`config.mk`:
```
export PLATFORM = asap7
export DESIGN_NAME = hazard_tracker
export DESIGN_NICKNAME = d
export VERILOG_FILES = /design/src/rtl/hazard_tracker_pkg.sv /design/src/rtl/sat_counter.sv /design/src/rtl/hazard_tracker.sv
export SDC_FILE = /design/constraint.sdc
export NUM_CORES = 1
export LEC_CHECK = 0
export BUFFER_PORTS_ARGS = -buffer_cell BUFx2_ASAP7_75t_R
export CAP_MARGIN = 20
export CORE_UTILIZATION = 53
export CORNER = TC
export DETAILED_ROUTE_END_ITERATION = 6
export HOLD_SLACK_MARGIN = 12.0
export PLACE_DENSITY = 0.86
export REMOVE_ABC_BUFFERS = 1
export SETUP_SLACK_MARGIN = 15.0
export SYNTH_ARGS = -nofsm -noshare
export SYNTH_HDL_FRONTEND = slang
export SYNTH_HIERARCHICAL = 1
export SYNTH_MINIMUM_KEEP_SIZE = 0
export SYNTH_SLANG_ARGS = --single-unit
export TNS_END_PERCENT = 5
```
`constraint.sdc`:
```
# times in ps, capacitances in fF
create_clock -name clk -period 470 [get_ports clk]
set_input_delay 23.5 -clock clk [delete_from_list [all_inputs] [get_ports clk]]
set_output_delay 23.5 -clock clk [all_outputs]
set_load 3 [all_outputs]
```
`src/rtl/hazard_tracker_pkg.sv`:
```
// Shared definitions for the decode-stage hazard tracker: register address width,
// shadow-slot layout and the bubble constant.
// No logic of its own; pure types, constants and a compare helper.
package hazard_tracker_pkg;

    localparam int REG_ADDRESS_LEN = 4;
    localparam int HAZ_SLOT_W      = 6;

    // One in-flight writer as seen from decode.
    typedef struct packed {
        logic                       wb_en;
        logic [REG_ADDRESS_LEN-1:0] dest;
        logic                       mem_read;
    } slot_t;

    // A bubble never matches because wb_en is clear.
    localparam slot_t HAZ_BUBBLE = '0;

    // True when a writer to dest is read by the decode instruction.
    // All sixteen registers are compared; r15 is not special.
    function automatic logic hz_match(
        input logic                       wb_en,
        input logic [REG_ADDRESS_LEN-1:0] dest,
        input logic [REG_ADDRESS_LEN-1:0] src1,
        input logic                       two_src,
        input logic [REG_ADDRESS_LEN-1:0] src2
    );
        return wb_en && ((src1 == dest) || (two_src && (src2 == dest)));
    endfunction

endpackage

```
`src/rtl/sat_counter.sv`:
```
// Saturating up-counter with synchronous clear.
// Latency: count updates on the edge after inc/clear; clear has priority over inc.
// Backpressure: none; holds at all-ones instead of wrapping.
module sat_counter #(
    parameter int W = 16
) (
    input  logic         clk,
    input  logic         rst,
    input  logic         inc,
    input  logic         clear,
    output logic [W-1:0] count
);

    // Clear first, then increment unless already saturated.
    always_ff @(posedge clk or negedge rst) begin
        if (!rst) begin
            count <= '0;
        end else if (clear) begin
            count <= '0;
        end else if (inc && (count != {W{1'b1}})) begin
            count <= count + W'(1);
        end
    end

endmodule

```
`src/rtl/hazard_tracker.sv`:
```
// Decode-stage data-hazard detector with a two-slot shadow of EX/MEM writers.
// Latency: hazard is combinational from ID inputs; slots and stall count are registered.
// Backpressure: hazard freezes PC and IF/ID and bubbles ID/EX; mem_freeze holds everything.
module hazard_tracker
    import hazard_tracker_pkg::*;
#(
    parameter int FORWARDING = 0,
    parameter int CNT_W      = 16
) (
    input  logic                       clk,
    input  logic                       rst,
    input  logic                       id_valid,
    input  logic [REG_ADDRESS_LEN-1:0] src1,
    input  logic                       two_src,
    input  logic [REG_ADDRESS_LEN-1:0] src2,
    input  logic                       id_wb_en,
    input  logic [REG_ADDRESS_LEN-1:0] id_dest,
    input  logic                       id_mem_read,
    input  logic                       branch_taken,
    input  logic                       mem_freeze,
    input  logic                       stat_clear,
    output logic                       hazard,
    output logic                       ex_wb_en,
    output logic [REG_ADDRESS_LEN-1:0] ex_dest,
    output logic                       mem_wb_en,
    output logic [REG_ADDRESS_LEN-1:0] mem_dest,
    output logic [CNT_W-1:0]           stall_count
);

    slot_t ex_slot;
    slot_t ex_next;
    logic  raw;
    logic  ex_match;

    // The MEM copy drops the load flag: once a load leaves EX its data is
    // either forwarded or visible to decode, so only wb_en/dest matter there.
    logic                       mem_wb_en_q;
    logic [REG_ADDRESS_LEN-1:0] mem_dest_q;

    assign ex_match = hz_match(ex_slot.wb_en, ex_slot.dest, src1, two_src, src2);

    generate
        if (FORWARDING != 0) begin : g_fwd
            // Only a load in EX cannot be forwarded in time.
            assign raw = ex_match && ex_slot.mem_read;
        end else begin : g_nofwd
            logic mem_match;
            assign mem_match = hz_match(mem_wb_en_q, mem_dest_q, src1, two_src, src2);
            assign raw       = ex_match || mem_match;
        end
    endgenerate

    // A flushed or empty decode slot never stalls.
    assign hazard = id_valid && !branch_taken && raw;

    // Choose what enters EX: the decode instruction, or a bubble when it is
    // stalled, flushed or not a real instruction.
    always_comb begin
        ex_next = HAZ_BUBBLE;
        if (id_valid && !hazard && !branch_taken) begin
            ex_next.wb_en    = id_wb_en;
            ex_next.dest     = id_dest;
            ex_next.mem_read = id_mem_read;
        end
    end

    // Shadow pipeline: advance EX->MEM and ID->EX unless memory is frozen.
    always_ff @(posedge clk or negedge rst) begin
        if (!rst) begin
            ex_slot     <= HAZ_BUBBLE;
            mem_wb_en_q <= 1'b0;
            mem_dest_q  <= '0;
        end else if (!mem_freeze) begin
            mem_wb_en_q <= ex_slot.wb_en;
            mem_dest_q  <= ex_slot.dest;
            ex_slot     <= ex_next;
        end
    end

    assign ex_wb_en  = ex_slot.wb_en;
    assign ex_dest   = ex_slot.dest;
    assign mem_wb_en = mem_wb_en_q;
    assign mem_dest  = mem_dest_q;

    // Frozen cycles are not counted as stall cycles.
    sat_counter #(
        .W (CNT_W)
    ) u_stall_cnt (
        .clk   (clk),
        .rst   (rst),
        .inc   (hazard && !mem_freeze),
        .clear (stat_clear),
        .count (stall_count)
    );

endmodule

```
==> results.md, run 1 <==
- Vias/cell: 5.811
- Most Used Layer, Global Route: M2
- GR Layer Usage M2: 0.1760
- Peak supply drop: 1012 uV
- # setup viols final: 0
- Ranking of synthesized cells by area: DFFASRHQNx1 43%, XOR2x1 6.9%, INVx1 5.3%
- Buffers added on ports: 46
- Worst-Margin Slew: 113.6 ps
- Reg2reg start: mem_dest[0]
- CP endpoint kind: flop
- Max stage delay on crit path: 88 ps
- Commonest non-fill, non-tap cell in the layout: BUFx2
- Clock-pin slew on the worst setup and hold paths: 42 ps
- Slew Viols, Final: 0
- Main synth FF type: DFFASRHQNx1
- Clock Sinks: 26
- Fraction of registers with async set/reset: 1.000
- Total Nets Final: 270
- Gate power share: 0.253
- Share of layout cells above drive strength 1: 0.3710
- Startpoint Class: flop
- Post-CTS Resized: 0
- Die area: 73.50 um^2
- Via count: 1720
- WS Path Type: flop to flop
- Global-route M3 utilization: 0.1553
- DP Area: 28.42 um^2
- Initial core utilization: 0.5410
- Post-synth top area cell: DFFASRHQNx1
- Cells along the critical path: XOR2x1 > AND5x1 > AOI21x1 > AOI21x1 > INVx1 > OR3x2 > OR4x1 > NAND2x1 > AND3x1
- Avg Synthesized Cell Area: 0.1405 um^2
- Slew Limit Headroom: 0.6451
- Gr ovfl total: 0
- Global-route wire length before repair: 758 um
- Int Power: 0.06782 mW
- Residual DRC: 0
- Clk buf depth: 2
- Num ports: 48
- Max Fanout on Critical Path: 7
- Final Skew: 4.777 ps
- First-pass iteration count of the detailed router: 2
- Wirelength, routed: 437 um
- Routed Antenna Nets: 0
- Sequential group share of total power: 0.431
- Max Freq: 2.646 GHz
- TNS Setup: 0 ps
- Finished Core Util: 0.7045
- Antenna Cells: 0
- Final period util: 0.8040
- Core Footprint: 42.34 um^2
- M4 Use GR: 0.02139
- Post-synthesis cell count: 163
- Wire per inst: 1.476 um
- Detailed Place HPWL: 340.8 um
- Power Density: 3468 mW/mm^2
- Switching power: 0.03561 mW
- Clk Latency, worst-skew pair: 50 ps
- Root Buffer: BUFx2
- Commonest non-fill, non-tap cells in the layout: 63 x BUFx2, 28 x INVx1, 26 x DFFASRHQNx1, 26 x TIEHIx1, 13 x NAND2x1
- Most frequent CP cell: AOI21x1
- Netlist cell types: 31
- Required time worst endpoint: 503 ps
- Clock share of power: 0.316
- Largest net degree at the start of global routing: 27
- Vias in the first global route: 1635
- CTS Buf Count: 3
- Gr usage total: 0.07758
- Worst setup path startpoint: mem_dest[0]
- GPL Wtd Cong: 0.5418
- Crit path max-delay cell type: DFFASRHQNx1
- Pleak: 21.25 nW
- Die height: 8.573 um
- CTS tree: done
- Synthesis-stage register bit count: 26
- Period minus WS final: 377.9 ps
- Post-route design area: 29.83 um^2
- Sequential share of the synthesized area: 0.4303
- Yosys warnings: 33
- Status: finished clean
- Type of the worst min-delay path: primary input to async pin
- Mapped cell area: 22.91 um^2
- Hold_ws: 13.51 ps
- Chip Width: 8.573 um
- Initial DRC count: 65
- Maxcap violations: 0
- Yosys top cell area share: 0.4303
- Sw Share: 0.3442
- Syn-to-layout area delta: 30.24%
- Fillers: 243
- CTS H-tree lvls: 1
- # rows: 24
- Final hold vios: 0
- Crit path arrival time: 411 ps
- RSZ-0062 raised after global routing: false
-- critical path: cells and delay by family (launching register included) --
| kind | cells | cell delay [ps] |
|---|---|---|
| DFF | 1 | 88 |
| buffers and inverters | 1 | 22 |
| AOI/OAI and AO/OA | 2 | 40 |
| and+or+nand+nor | 5 | 178 |
| xor gates and xnor gates | 1 | 30 |
-- registers in the layout, indices dropped and copies added (netlist names) --
| register | cells |
|---|---|
| u_stall_cnt/count | 16 |
| mem_dest | 4 |
| mem_wb_en | 1 |
| ex_wb_en | 1 |
| ex_dest | 4 |
-- Yosys cell counts, types with 2 or more instances --
library cell and instances:
AND2x2 8, AND3x1 10, AND5x1 3, AO21x1 5, AO32x1 5, AOI211x1 2, AOI21x1 5, BUFx2 2
DFFASRHQNx1 26, INVx1 28, INVx2 2, NAND2x1 13, NOR2x1 3, OA21x2 6, OAI21x1 4, OR2x2 2
OR3x1 7, OR4x1 7, TIEHIx1 2, XOR2x1 9, XOR2x2 4
-- power by group through the flow --
stage	combinational (mW)	sequential [mW]	clock, mW
after CTS	0.0263	0.0446	0.0335
final	0.0262	0.0446	0.0327
after global placement	0.0242	0.0461	0
after global routing	0.0277	0.0448	0.0352
after detailed placement	0.0244	0.0461	0
after floorplan	0.0153	0.0458	0
-- cell type report --
cell class                      count  area [um^2]  share of cell area
Multi-Input combinational cell    102        11.33              0.3798
Sequential cell                    26        9.856              0.3304
Timing Repair Buffer               60        4.374              0.1466
Tap cell                           48        1.400             0.04692
Inverter                           30        1.341             0.04497
Tie cell                           26        1.137             0.03812
Clock buffer                        4       0.3937             0.01320
-- timing repair --
action,CTS,global route
hold endpoints to repair,38,0
setup buffers,0,0
hold buffers,14,0
-- final timing paths --
path | to | slack [ps] | cells past startpoint
min reg2reg | u_stall_cnt/count[10] | 70 | 1
max reg2reg | u_stall_cnt/count[13] | 92 | 9
min | u_stall_cnt/count[0] | 14 | 3
max | u_stall_cnt/count[13] | 92 | 9
max in group asynchronous | mem_dest[3] | 426 | 3
min in group clk | u_stall_cnt/count[10] | 25 | 5
-- per-layer routing --
metal  share of wire  routed length [um]  vias to the layer above
M1                 -                   -                      672
M3              0.50                 218                       98
M6                 0                   0                        0
M5             0.039                  17                        0
M7                 0                   0                        -
M4             0.082                  36                       21
M2              0.38                 164                      929
-- kinds of logic after synthesis --
group	share of synthesized area
DFF	0.4303
buffers and inverters	0.07129
AOI/OAI and AO/OA	0.1515
xor gates and xnor gates	0.1114
other	0.003819
and+or+nand+nor	0.2317
-- metrics by stage --
stage	cells	worst slack [ps]	total power [mW]
after floorplan	184	120.2	0.06107
after global placement	278	98.10	0.07029
after detailed placement	278	96.96	0.07049
after CTS	296	94.23	0.1044
after global routing	296	78.79	0.1076
final	296	92.12	0.1034
Note: power is estimated with default switching activity, not from simulation.
==> inputs of run 2 (changes only) <==
--- a/config.mk
+++ b/config.mk
@@ -5,13 +5,14 @@
 export SDC_FILE = /design/constraint.sdc
 export NUM_CORES = 1
 export LEC_CHECK = 0
+export ABC_AREA = 1
 export BUFFER_PORTS_ARGS = -buffer_cell BUFx2_ASAP7_75t_R
 export CAP_MARGIN = 20
-export CORE_UTILIZATION = 53
+export CORE_UTILIZATION = 56
 export CORNER = TC
 export DETAILED_ROUTE_END_ITERATION = 6
 export HOLD_SLACK_MARGIN = 12.0
-export PLACE_DENSITY = 0.86
+export PLACE_DENSITY = 0.87
 export REMOVE_ABC_BUFFERS = 1
 export SETUP_SLACK_MARGIN = 15.0
 export SYNTH_ARGS = -nofsm -noshare
==> constraint.sdc (replaced) <==
# times in ps, capacitances in fF
create_clock -name clk -period 375 [get_ports clk]
set_input_delay 18.75 -clock clk [delete_from_list [all_inputs] [get_ports clk]]
set_output_delay 18.75 -clock clk [all_outputs]
set_load 3 [all_outputs]
==> results.md, run 2 <==
- Ranking of synthesized cells by area: DFFASRHQNx1 32%, XOR2x2 11%, NAND2x1 10%
- Worst reg2reg path endpoint: u_stall_cnt/count[10]
- Initial DRC count: 29 (-55%)
- Cells along the critical path: XOR2x2 > NAND3x1 > NOR2x1 > OAI21x1 > NAND2x1 > AND3x2 > INVx1 > AOI21x1 > BUFx6f > INVx5 > NAND2x2 > AOI21x1
- Commonest non-fill, non-tap cell in the layout: BUFx2
- Slew Viols, Final: 0 (unchanged)
- Wirelength, routed: 583 um (+33%)
- Max stage delay on crit path: 79 ps (-9 ps)
- Mapped cell area: 30.41 um^2 (+33%)
- Hold Path Cell Cnt: 3
- Vias/cell: 5.825 (+0.24%)
- Finished Core Util: 0.7507 (+0.04617)
- WP buf/inv: 3 (+2)
- Final period util: 0.9293 (+0.1253)
- TNS Setup: 0 ps (unchanged)
- Status: finished clean
- DP Area: 35.71 um^2 (+26%)
- Pleak: 27.79 nW (+31%)
- CTS Buf Count: 3 (unchanged)
- Largest net degree at the start of global routing: 27 (unchanged)
- Fraction of registers with async set/reset: 1.000 (unchanged)
- Post-Place Cells: 344 (+24%)
- Root Buffer: BUFx2
- Yosys warnings: 33 (unchanged)
- Die height: 9.369 um (+9.3%)
- Yosys top cell area share: 0.3241 (-0.1062)
- Total Power: 0.1620 mW (+57%)
- Gr ovfl total: 0 (unchanged)
- Post-route design area: 38.42 um^2 (+29%)
- Maxcap violations: 0 (unchanged)
- Largest register by flop count: u_stall_cnt/count
- CTS H-tree lvls: 1 (unchanged)
- Power Density: 4216 mW/mm^2 (+22%)
- Die area: 87.78 um^2 (+19%)
- Sequential share of the synthesized area: 0.3241 (-0.1062)
- Commonest non-fill, non-tap cells in the layout: 69 x BUFx2, 36 x NAND2x1, 30 x INVx1
- Worst setup path startpoint: mem_dest[1]
- M3 wire len: 298 um (+37%)
- Netlist cell types: 28 (-9.7%)
- Hold path endpoint: mem_dest[2]
- Num ports: 48 (unchanged)
- Clk Latency, worst-skew pair: 52 ps (+2 ps)
- M4 wire length: 43 um (+19%)
- Core Footprint: 51.18 um^2 (+21%)
- Non-filler cells, final: 377 (+27%)
- Reg2reg start: mem_dest[1]
- Global-route wire length before repair: 936 um (+23%)
- Crit path max-delay cell type: DFFASRHQNx1
- Antenna Cells: 0 (unchanged)
- Residual DRC: 0 (unchanged)
- Final Skew: 4.918 ps (+0.1414 ps)
- Largest register FFs: 16 (unchanged)
- Gr usage total: 0.08238 (+0.004795)
- Syn-to-layout area delta: 26.32%
- Crit path arrival time: 382 ps (-30 ps)
- Avg Synthesized Cell Area: 0.1346 um^2 (-4.2%)
- CP top delay family: simple AND/OR/NAND/NOR gates
- Slew Limit Headroom: 0.6336 (-0.01154)
- Share of layout cells above drive strength 1: 0.3846 (+0.01365)
- Max Freq: 2.870 GHz (+8.4%)
- Max Fanout on Critical Path: 8 (+1)
- Clock share of power: 0.224 (-0.092)
- Peak supply drop: 1657 uV (+64%)
- Startpoint Class: flop
- Total Nets Final: 347 (+29%)
- Int Power: 0.09546 mW (+41%)
- GPL Wtd Cong: 0.5409 (-0.17%)
- Buffers added on ports: 46 (unchanged)
- # setup viols final: 0 (unchanged)
- CP endpoint kind: flop
- RSZ-0062 raised after global routing: false
- Top cells by count, synth: 36 x NAND2x1, 30 x INVx1, 28 x NOR2x1, 26 x DFFASRHQNx1, 20 x XOR2x2
- Main synth FF type: DFFASRHQNx1
- First-pass iteration count of the detailed router: 2 (unchanged)
- CTS tree: done
- # rows: 26 (+8.3%)
- Most frequent cell after synthesis: NAND2x1
- Required time worst endpoint: 408 ps (-95 ps)
- Wire per inst: 1.546 um (+4.7%)
- Type of the worst min-delay path: primary input to flop
- Sw Share: 0.4104 (+0.06620)
- Initial core utilization: 0.5943 (+0.05332)
- Vias in the first global route: 2100 (+28%)
- Final hold vios: 0 (unchanged)
- Routed Antenna Nets: 0 (unchanged)
- Worst-Margin Slew: 117.3 ps (+3.694 ps)
- Min-delay src: mem_freeze
- Period minus WS final: 348.5 ps (-29.40 ps)
- Clock-pin slew on the worst setup and hold paths: 48 ps (+6 ps)
- Switching power: 0.06647 mW (+87%)
- R2R cell count: 12 (+3)
- Clock Sinks: 26 (unchanged)
- Top metal layer carrying routed signals: M5
- Post-synth top area cell: DFFASRHQNx1
- M2 WL: 209 um (+27%)
- WS Path Type: flop to flop
- R2r setup slk: 27 ps (-66 ps)
- Sequential group share of total power: 0.402 (-0.029)
- Chip Width: 9.369 um (+9.3%)
- Most frequent CP cell: AOI21x1
- Via count: 2196 (+28%)
- Synthesis-stage register bit count: 26 (unchanged)
- Post-synthesis cell count: 226 (+39%)
- Clk buf depth: 2 (unchanged)
- Detailed Place HPWL: 431.5 um (+27%)
- Gate power share: 0.374 (+0.121)
run 2: changes by cell type after synthesis, moves of 8 or more:
cell     delta
AND3x1      -8
AOI21x1    +10
NAND2x1    +23
NOR2x1     +25
OAI21x1    +10
XOR2x1      -9
XOR2x2     +16
run 2: worst min-delay path: stages:
cell and delay, ps:
BUFx2 15, BUFx2 34, AO21x1 28
run 2: worst max-delay path by stage:
stage	to	slack, ps	depth (start not counted)
after global placement	u_stall_cnt/count[1]	21	12
after CTS	u_stall_cnt/count[10]	15	12
after global routing	u_stall_cnt/count[4]	14	12
after detailed placement	u_stall_cnt/count[15]	17	12
after floorplan	u_stall_cnt/count[10]	-20	11
final	u_stall_cnt/count[10]	27	12
run 2: power groups by stage:
stage	combinational [mW]	clock (mW)	sequential (mW)
floorplan	0.0388	0	0.0663
global placement	0.0542	0	0.0671
detailed placement	0.0548	0	0.0673
CTS	0.0597	0.0359	0.0650
global route	0.0633	0.0376	0.0655
finish	0.0606	0.0363	0.0650
run 2: routing by layer:
metal | track usage | vias up
M6 | 0 | 0
M4 | 0.01922 | 32
M3 | 0.1713 | 106
M2 | 0.1782 | 1193
M5 | 0.03133 | 0
M1 | - | 865
M7 | 0 | -
run 2: stage by stage:
stage | hold slack, ps | setup slack (ps)
after floorplan | -2.413 | -20.10
after global placement | 40.97 | 21.43
after detailed placement | 41.80 | 16.74
after CTS | 21.79 | 15.36
after global routing | 22.08 | 13.94
final | 21.09 | 26.52
run 2: layout make-up:
class | instances | area (um^2)
clock buffers | 3 | 0.2187
clock inverters | 1 | 0.07290
fillers | 275 | 12.76
inverters | 35 | 1.677
multi-input cells | 158 | 18.08
flip-flops and latches | 26 | 9.856
well taps | 52 | 1.516
tie cells | 26 | 1.137
repair buffers | 76 | 5.861
run 2: kinds of logic (layout without fill, tap and decap cells):
family,after synthesis,in the layout,synth area share
simple gates,94,95,0.3241
buf+inv,41,115,0.08341
other cells,2,26,0.002876
compound gates,41,41,0.1496
flops,26,26,0.3241
xor+xnor,22,22,0.1160
run 2: what timing repair did:
action / in CTS / in global routing
setup buffers: 4 / 4
gates resized for setup: 0 / 1
endpoints found under the setup margin: 6 / 10
pin swaps: 0 / 3
gates cloned: 0 / 1
hold endpoints to repair: 37 / 0
hold buffers: 20 / 0
==> inputs of run 3 (changes only) <==
--- a/config.mk
+++ b/config.mk
@@ -8,11 +8,12 @@
 export ABC_AREA = 1
 export BUFFER_PORTS_ARGS = -buffer_cell BUFx2_ASAP7_75t_R
 export CAP_MARGIN = 20
-export CORE_UTILIZATION = 56
+export CORE_MARGIN = 1.5
+export CORE_UTILIZATION = 40
 export CORNER = TC
 export DETAILED_ROUTE_END_ITERATION = 6
 export HOLD_SLACK_MARGIN = 12.0
-export PLACE_DENSITY = 0.87
+export PLACE_DENSITY = 0.68
 export REMOVE_ABC_BUFFERS = 1
 export SETUP_SLACK_MARGIN = 15.0
 export SYNTH_ARGS = -nofsm -noshare
==> constraint.sdc (replaced) <==
# times in ps, capacitances in fF
create_clock -name clk -period 430 [get_ports clk]
set_input_delay 21.5 -clock clk [delete_from_list [all_inputs] [get_ports clk]]
set_output_delay 21.5 -clock clk [all_outputs]
set_load 3 [all_outputs]
==> results.md, run 3 (synthesized netlist as in run 2, its figures left out) <==
- CTS H-tree lvls: 1 (unchanged)
- Hold path endpoint: u_stall_cnt/count[6]
- GPL Wtd Cong: 0.5381 (-0.52%)
- Reg2reg start: ex_dest[1]
- TNS Setup: 0 ps (unchanged)
- Max Freq: 2.681 GHz (-6.6%)
- Clock-pin slew on the worst setup and hold paths: 45 ps (-3 ps)
- Gate power share: 0.349 (-0.025)
- Initial core utilization: 0.4180 (-0.1763)
- R2R cell count: 12 (unchanged)
- Largest net degree at the start of global routing: 27 (unchanged)
- Status: finished clean
- Type of the worst min-delay path: primary input to flop
- Switching power: 0.05559 mW (-16%)
- M4 wire length: 39 um (-9.3%)
- Chip Width: 11.72 um (+25%)
- Gr usage total: 0.05194 (-0.03044)
- Via count: 2099 (-4.4%)
- Finished Core Util: 0.5183 (-0.2324)
- Hold_ws: 12.91 ps (-8.183 ps)
- Gr ovfl total: 0 (unchanged)
- Vias in the first global route: 2031 (-3.3%)
- Total Nets Final: 337 (-2.9%)
- Residual DRC: 0 (unchanged)
- Worst-Margin Slew: 120.8 ps (+3.572 ps)
- Largest register FFs: 16 (unchanged)
- Total Power: 0.1444 mW (-11%)
- Die height: 11.72 um (+25%)
- Clk buf depth: 2 (unchanged)
- Root Buffer: BUFx2
- Initial DRC count: 58 (+100%)
- Required time worst endpoint: 479 ps (+71 ps)
- Core Footprint: 72.77 um^2 (+42%)
- Post-Place Cells: 354 (+2.9%)
- R2r setup slk: 57 ps (+30 ps)
- Slew Limit Headroom: 0.6224 (-0.01116)
- Num ports: 48 (unchanged)
- Min-delay src: stat_clear
- Global-route wire length before repair: 930 um (-0.64%)
- Clock share of power: 0.258 (+0.034)
- Wire per inst: 1.472 um (-4.8%)
- Post-CTS Resized: 0 (unchanged)
- DP Worst Slack: 58.40 ps (+41.66 ps)
- WS Path Type: flop to flop
- Commonest non-fill, non-tap cell in the layout: BUFx2
- Startpoint Class: flop
- # rows: 31 (+19%)
- Share of layout cells above drive strength 1: 0.3651 (-0.01954)
- Crit path arrival time: 422 ps (+40 ps)
- Pleak: 25.73 nW (-7.4%)
- Buffers added on ports: 46 (unchanged)
- Final Skew: 5.085 ps (+0.1668 ps)
- Worst reg2reg path endpoint: u_stall_cnt/count[12]
- Syn-to-layout area delta: 24.02%
- Clock Sinks: 26 (unchanged)
- CTS tree: done
- RSZ-0062 raised after global routing: false
- Antenna Cells: 0 (unchanged)
- M3 wire len: 257 um (-14%)
- First-pass iteration count of the detailed router: 3 (+1)
- Fillers: 435 (+58%)
- Int Power: 0.08879 mW (-7.0%)
- Slew Viols, Final: 0 (unchanged)
- Final period util: 0.8675 (-0.06177)
- Setup ws final: 56.97 ps (+30.45 ps)
- Clk Latency, worst-skew pair: 52 ps (about the same)
- Maxcap violations: 0 (unchanged)
- Non-filler cells, final: 377 (unchanged)
- Final hold vios: 0 (unchanged)
- CTS Buf Count: 3 (unchanged)
- # setup viols final: 0 (unchanged)
- Post-route design area: 37.72 um^2 (-1.8%)
- Detailed Place HPWL: 448.4 um (+3.9%)
- Peak supply drop: 1083 uV (-35%)
- Vias/cell: 5.568 (-4.4%)
- Period minus WS final: 373.0 ps (+24.55 ps)
- Sw Share: 0.3849 (-0.02546)
- Die area: 137.3 um^2 (+56%)
- Wirelength, routed: 555 um (-4.8%)
- Hold Path Cell Cnt: 2 (-1)
- Power Density: 3828 mW/mm^2 (-9.2%)
- Largest register by flop count: u_stall_cnt/count
- DP Area: 35.94 um^2 (+0.65%)
- Routed Antenna Nets: 0 (unchanged)
- Sequential group share of total power: 0.393 (-0.009)
- Commonest non-fill, non-tap cells in the layout: 68 x BUFx2, 36 x NAND2x1, 30 x INVx1
- CP endpoint kind: flop
- Max Fanout on Critical Path: 10 (+2)
- M2 WL: 222 um (+6.2%)
-- run 3: cell count changes in the layout (fill, tap and decap cells not counted) --
cell | previous run | this run
BUFx3 | 7 | 2
BUFx6f | 3 | 0
BUFx8 | 0 | 1
NAND2x2 | 4 | 3
INVx3 | 1 | 0
BUFx2 | 69 | 68
-- run 3: what timing repair did --
action / 4_1_cts / 5_1_grt
hold buffers: 19 / 0
hold endpoints to repair: 36 / 0
setup buffers: 0 / 0
-- run 3: worst max-delay path: stages, from the launching register on --
cell	delay (ps)
DFFASRHQNx1	85
XOR2x2	43
NAND2x1	11
NOR3x1	13
OAI21x1	20
NAND2x1	19
AND3x2	30
INVx1	15
AOI21x1	19
BUFx3	38
INVx5	18
NAND2x2	33
AOI21x1	19
-- run 3: power by group through the flow --
stage | Sequential (mW) | Clock (mW) | Combinational, mW
after global placement | 0.0586 | 0 | 0.0476
after detailed placement | 0.0587 | 0 | 0.0479
after global routing | 0.0572 | 0.0401 | 0.0535
after floorplan | 0.0578 | 0 | 0.0338
final | 0.0567 | 0.0372 | 0.0505
after CTS | 0.0569 | 0.0386 | 0.0509
-- run 3: area by class of cell --
class | instances | area (um^2) | area share
Clock buffer | 4 | 0.3937 | 0.01044
Inverter | 35 | 1.677 | 0.04445
Multi-Input combinational cell | 157 | 17.93 | 0.4755
Sequential cell | 26 | 9.856 | 0.2613
Tap cell | 62 | 1.808 | 0.04793
Tie cell | 26 | 1.137 | 0.03015
Timing Repair Buffer | 67 | 4.913 | 0.1303
-- run 3: worst max path at each step --
| stage | from | cells past startpoint | end |
|---|---|---|---|
| after floorplan | ex_dest[1] | 11 | u_stall_cnt/count[10] |
| after detailed placement | ex_dest[1] | 12 | u_stall_cnt/count[15] |
| after global placement | ex_dest[1] | 12 | u_stall_cnt/count[15] |
| after CTS | ex_dest[1] | 12 | u_stall_cnt/count[15] |
| after global routing | ex_dest[1] | 12 | u_stall_cnt/count[12] |
| final | ex_dest[1] | 12 | u_stall_cnt/count[12] |
-- run 3: routing by layer --
layer  track usage  share of wire  vias up
M1               -              -      844
M2          0.1156           0.40     1131
M3          0.1005           0.46       90
M4         0.01432          0.070       34
M5         0.02291          0.063        0
M6               0              0        0
M7               0              0        -
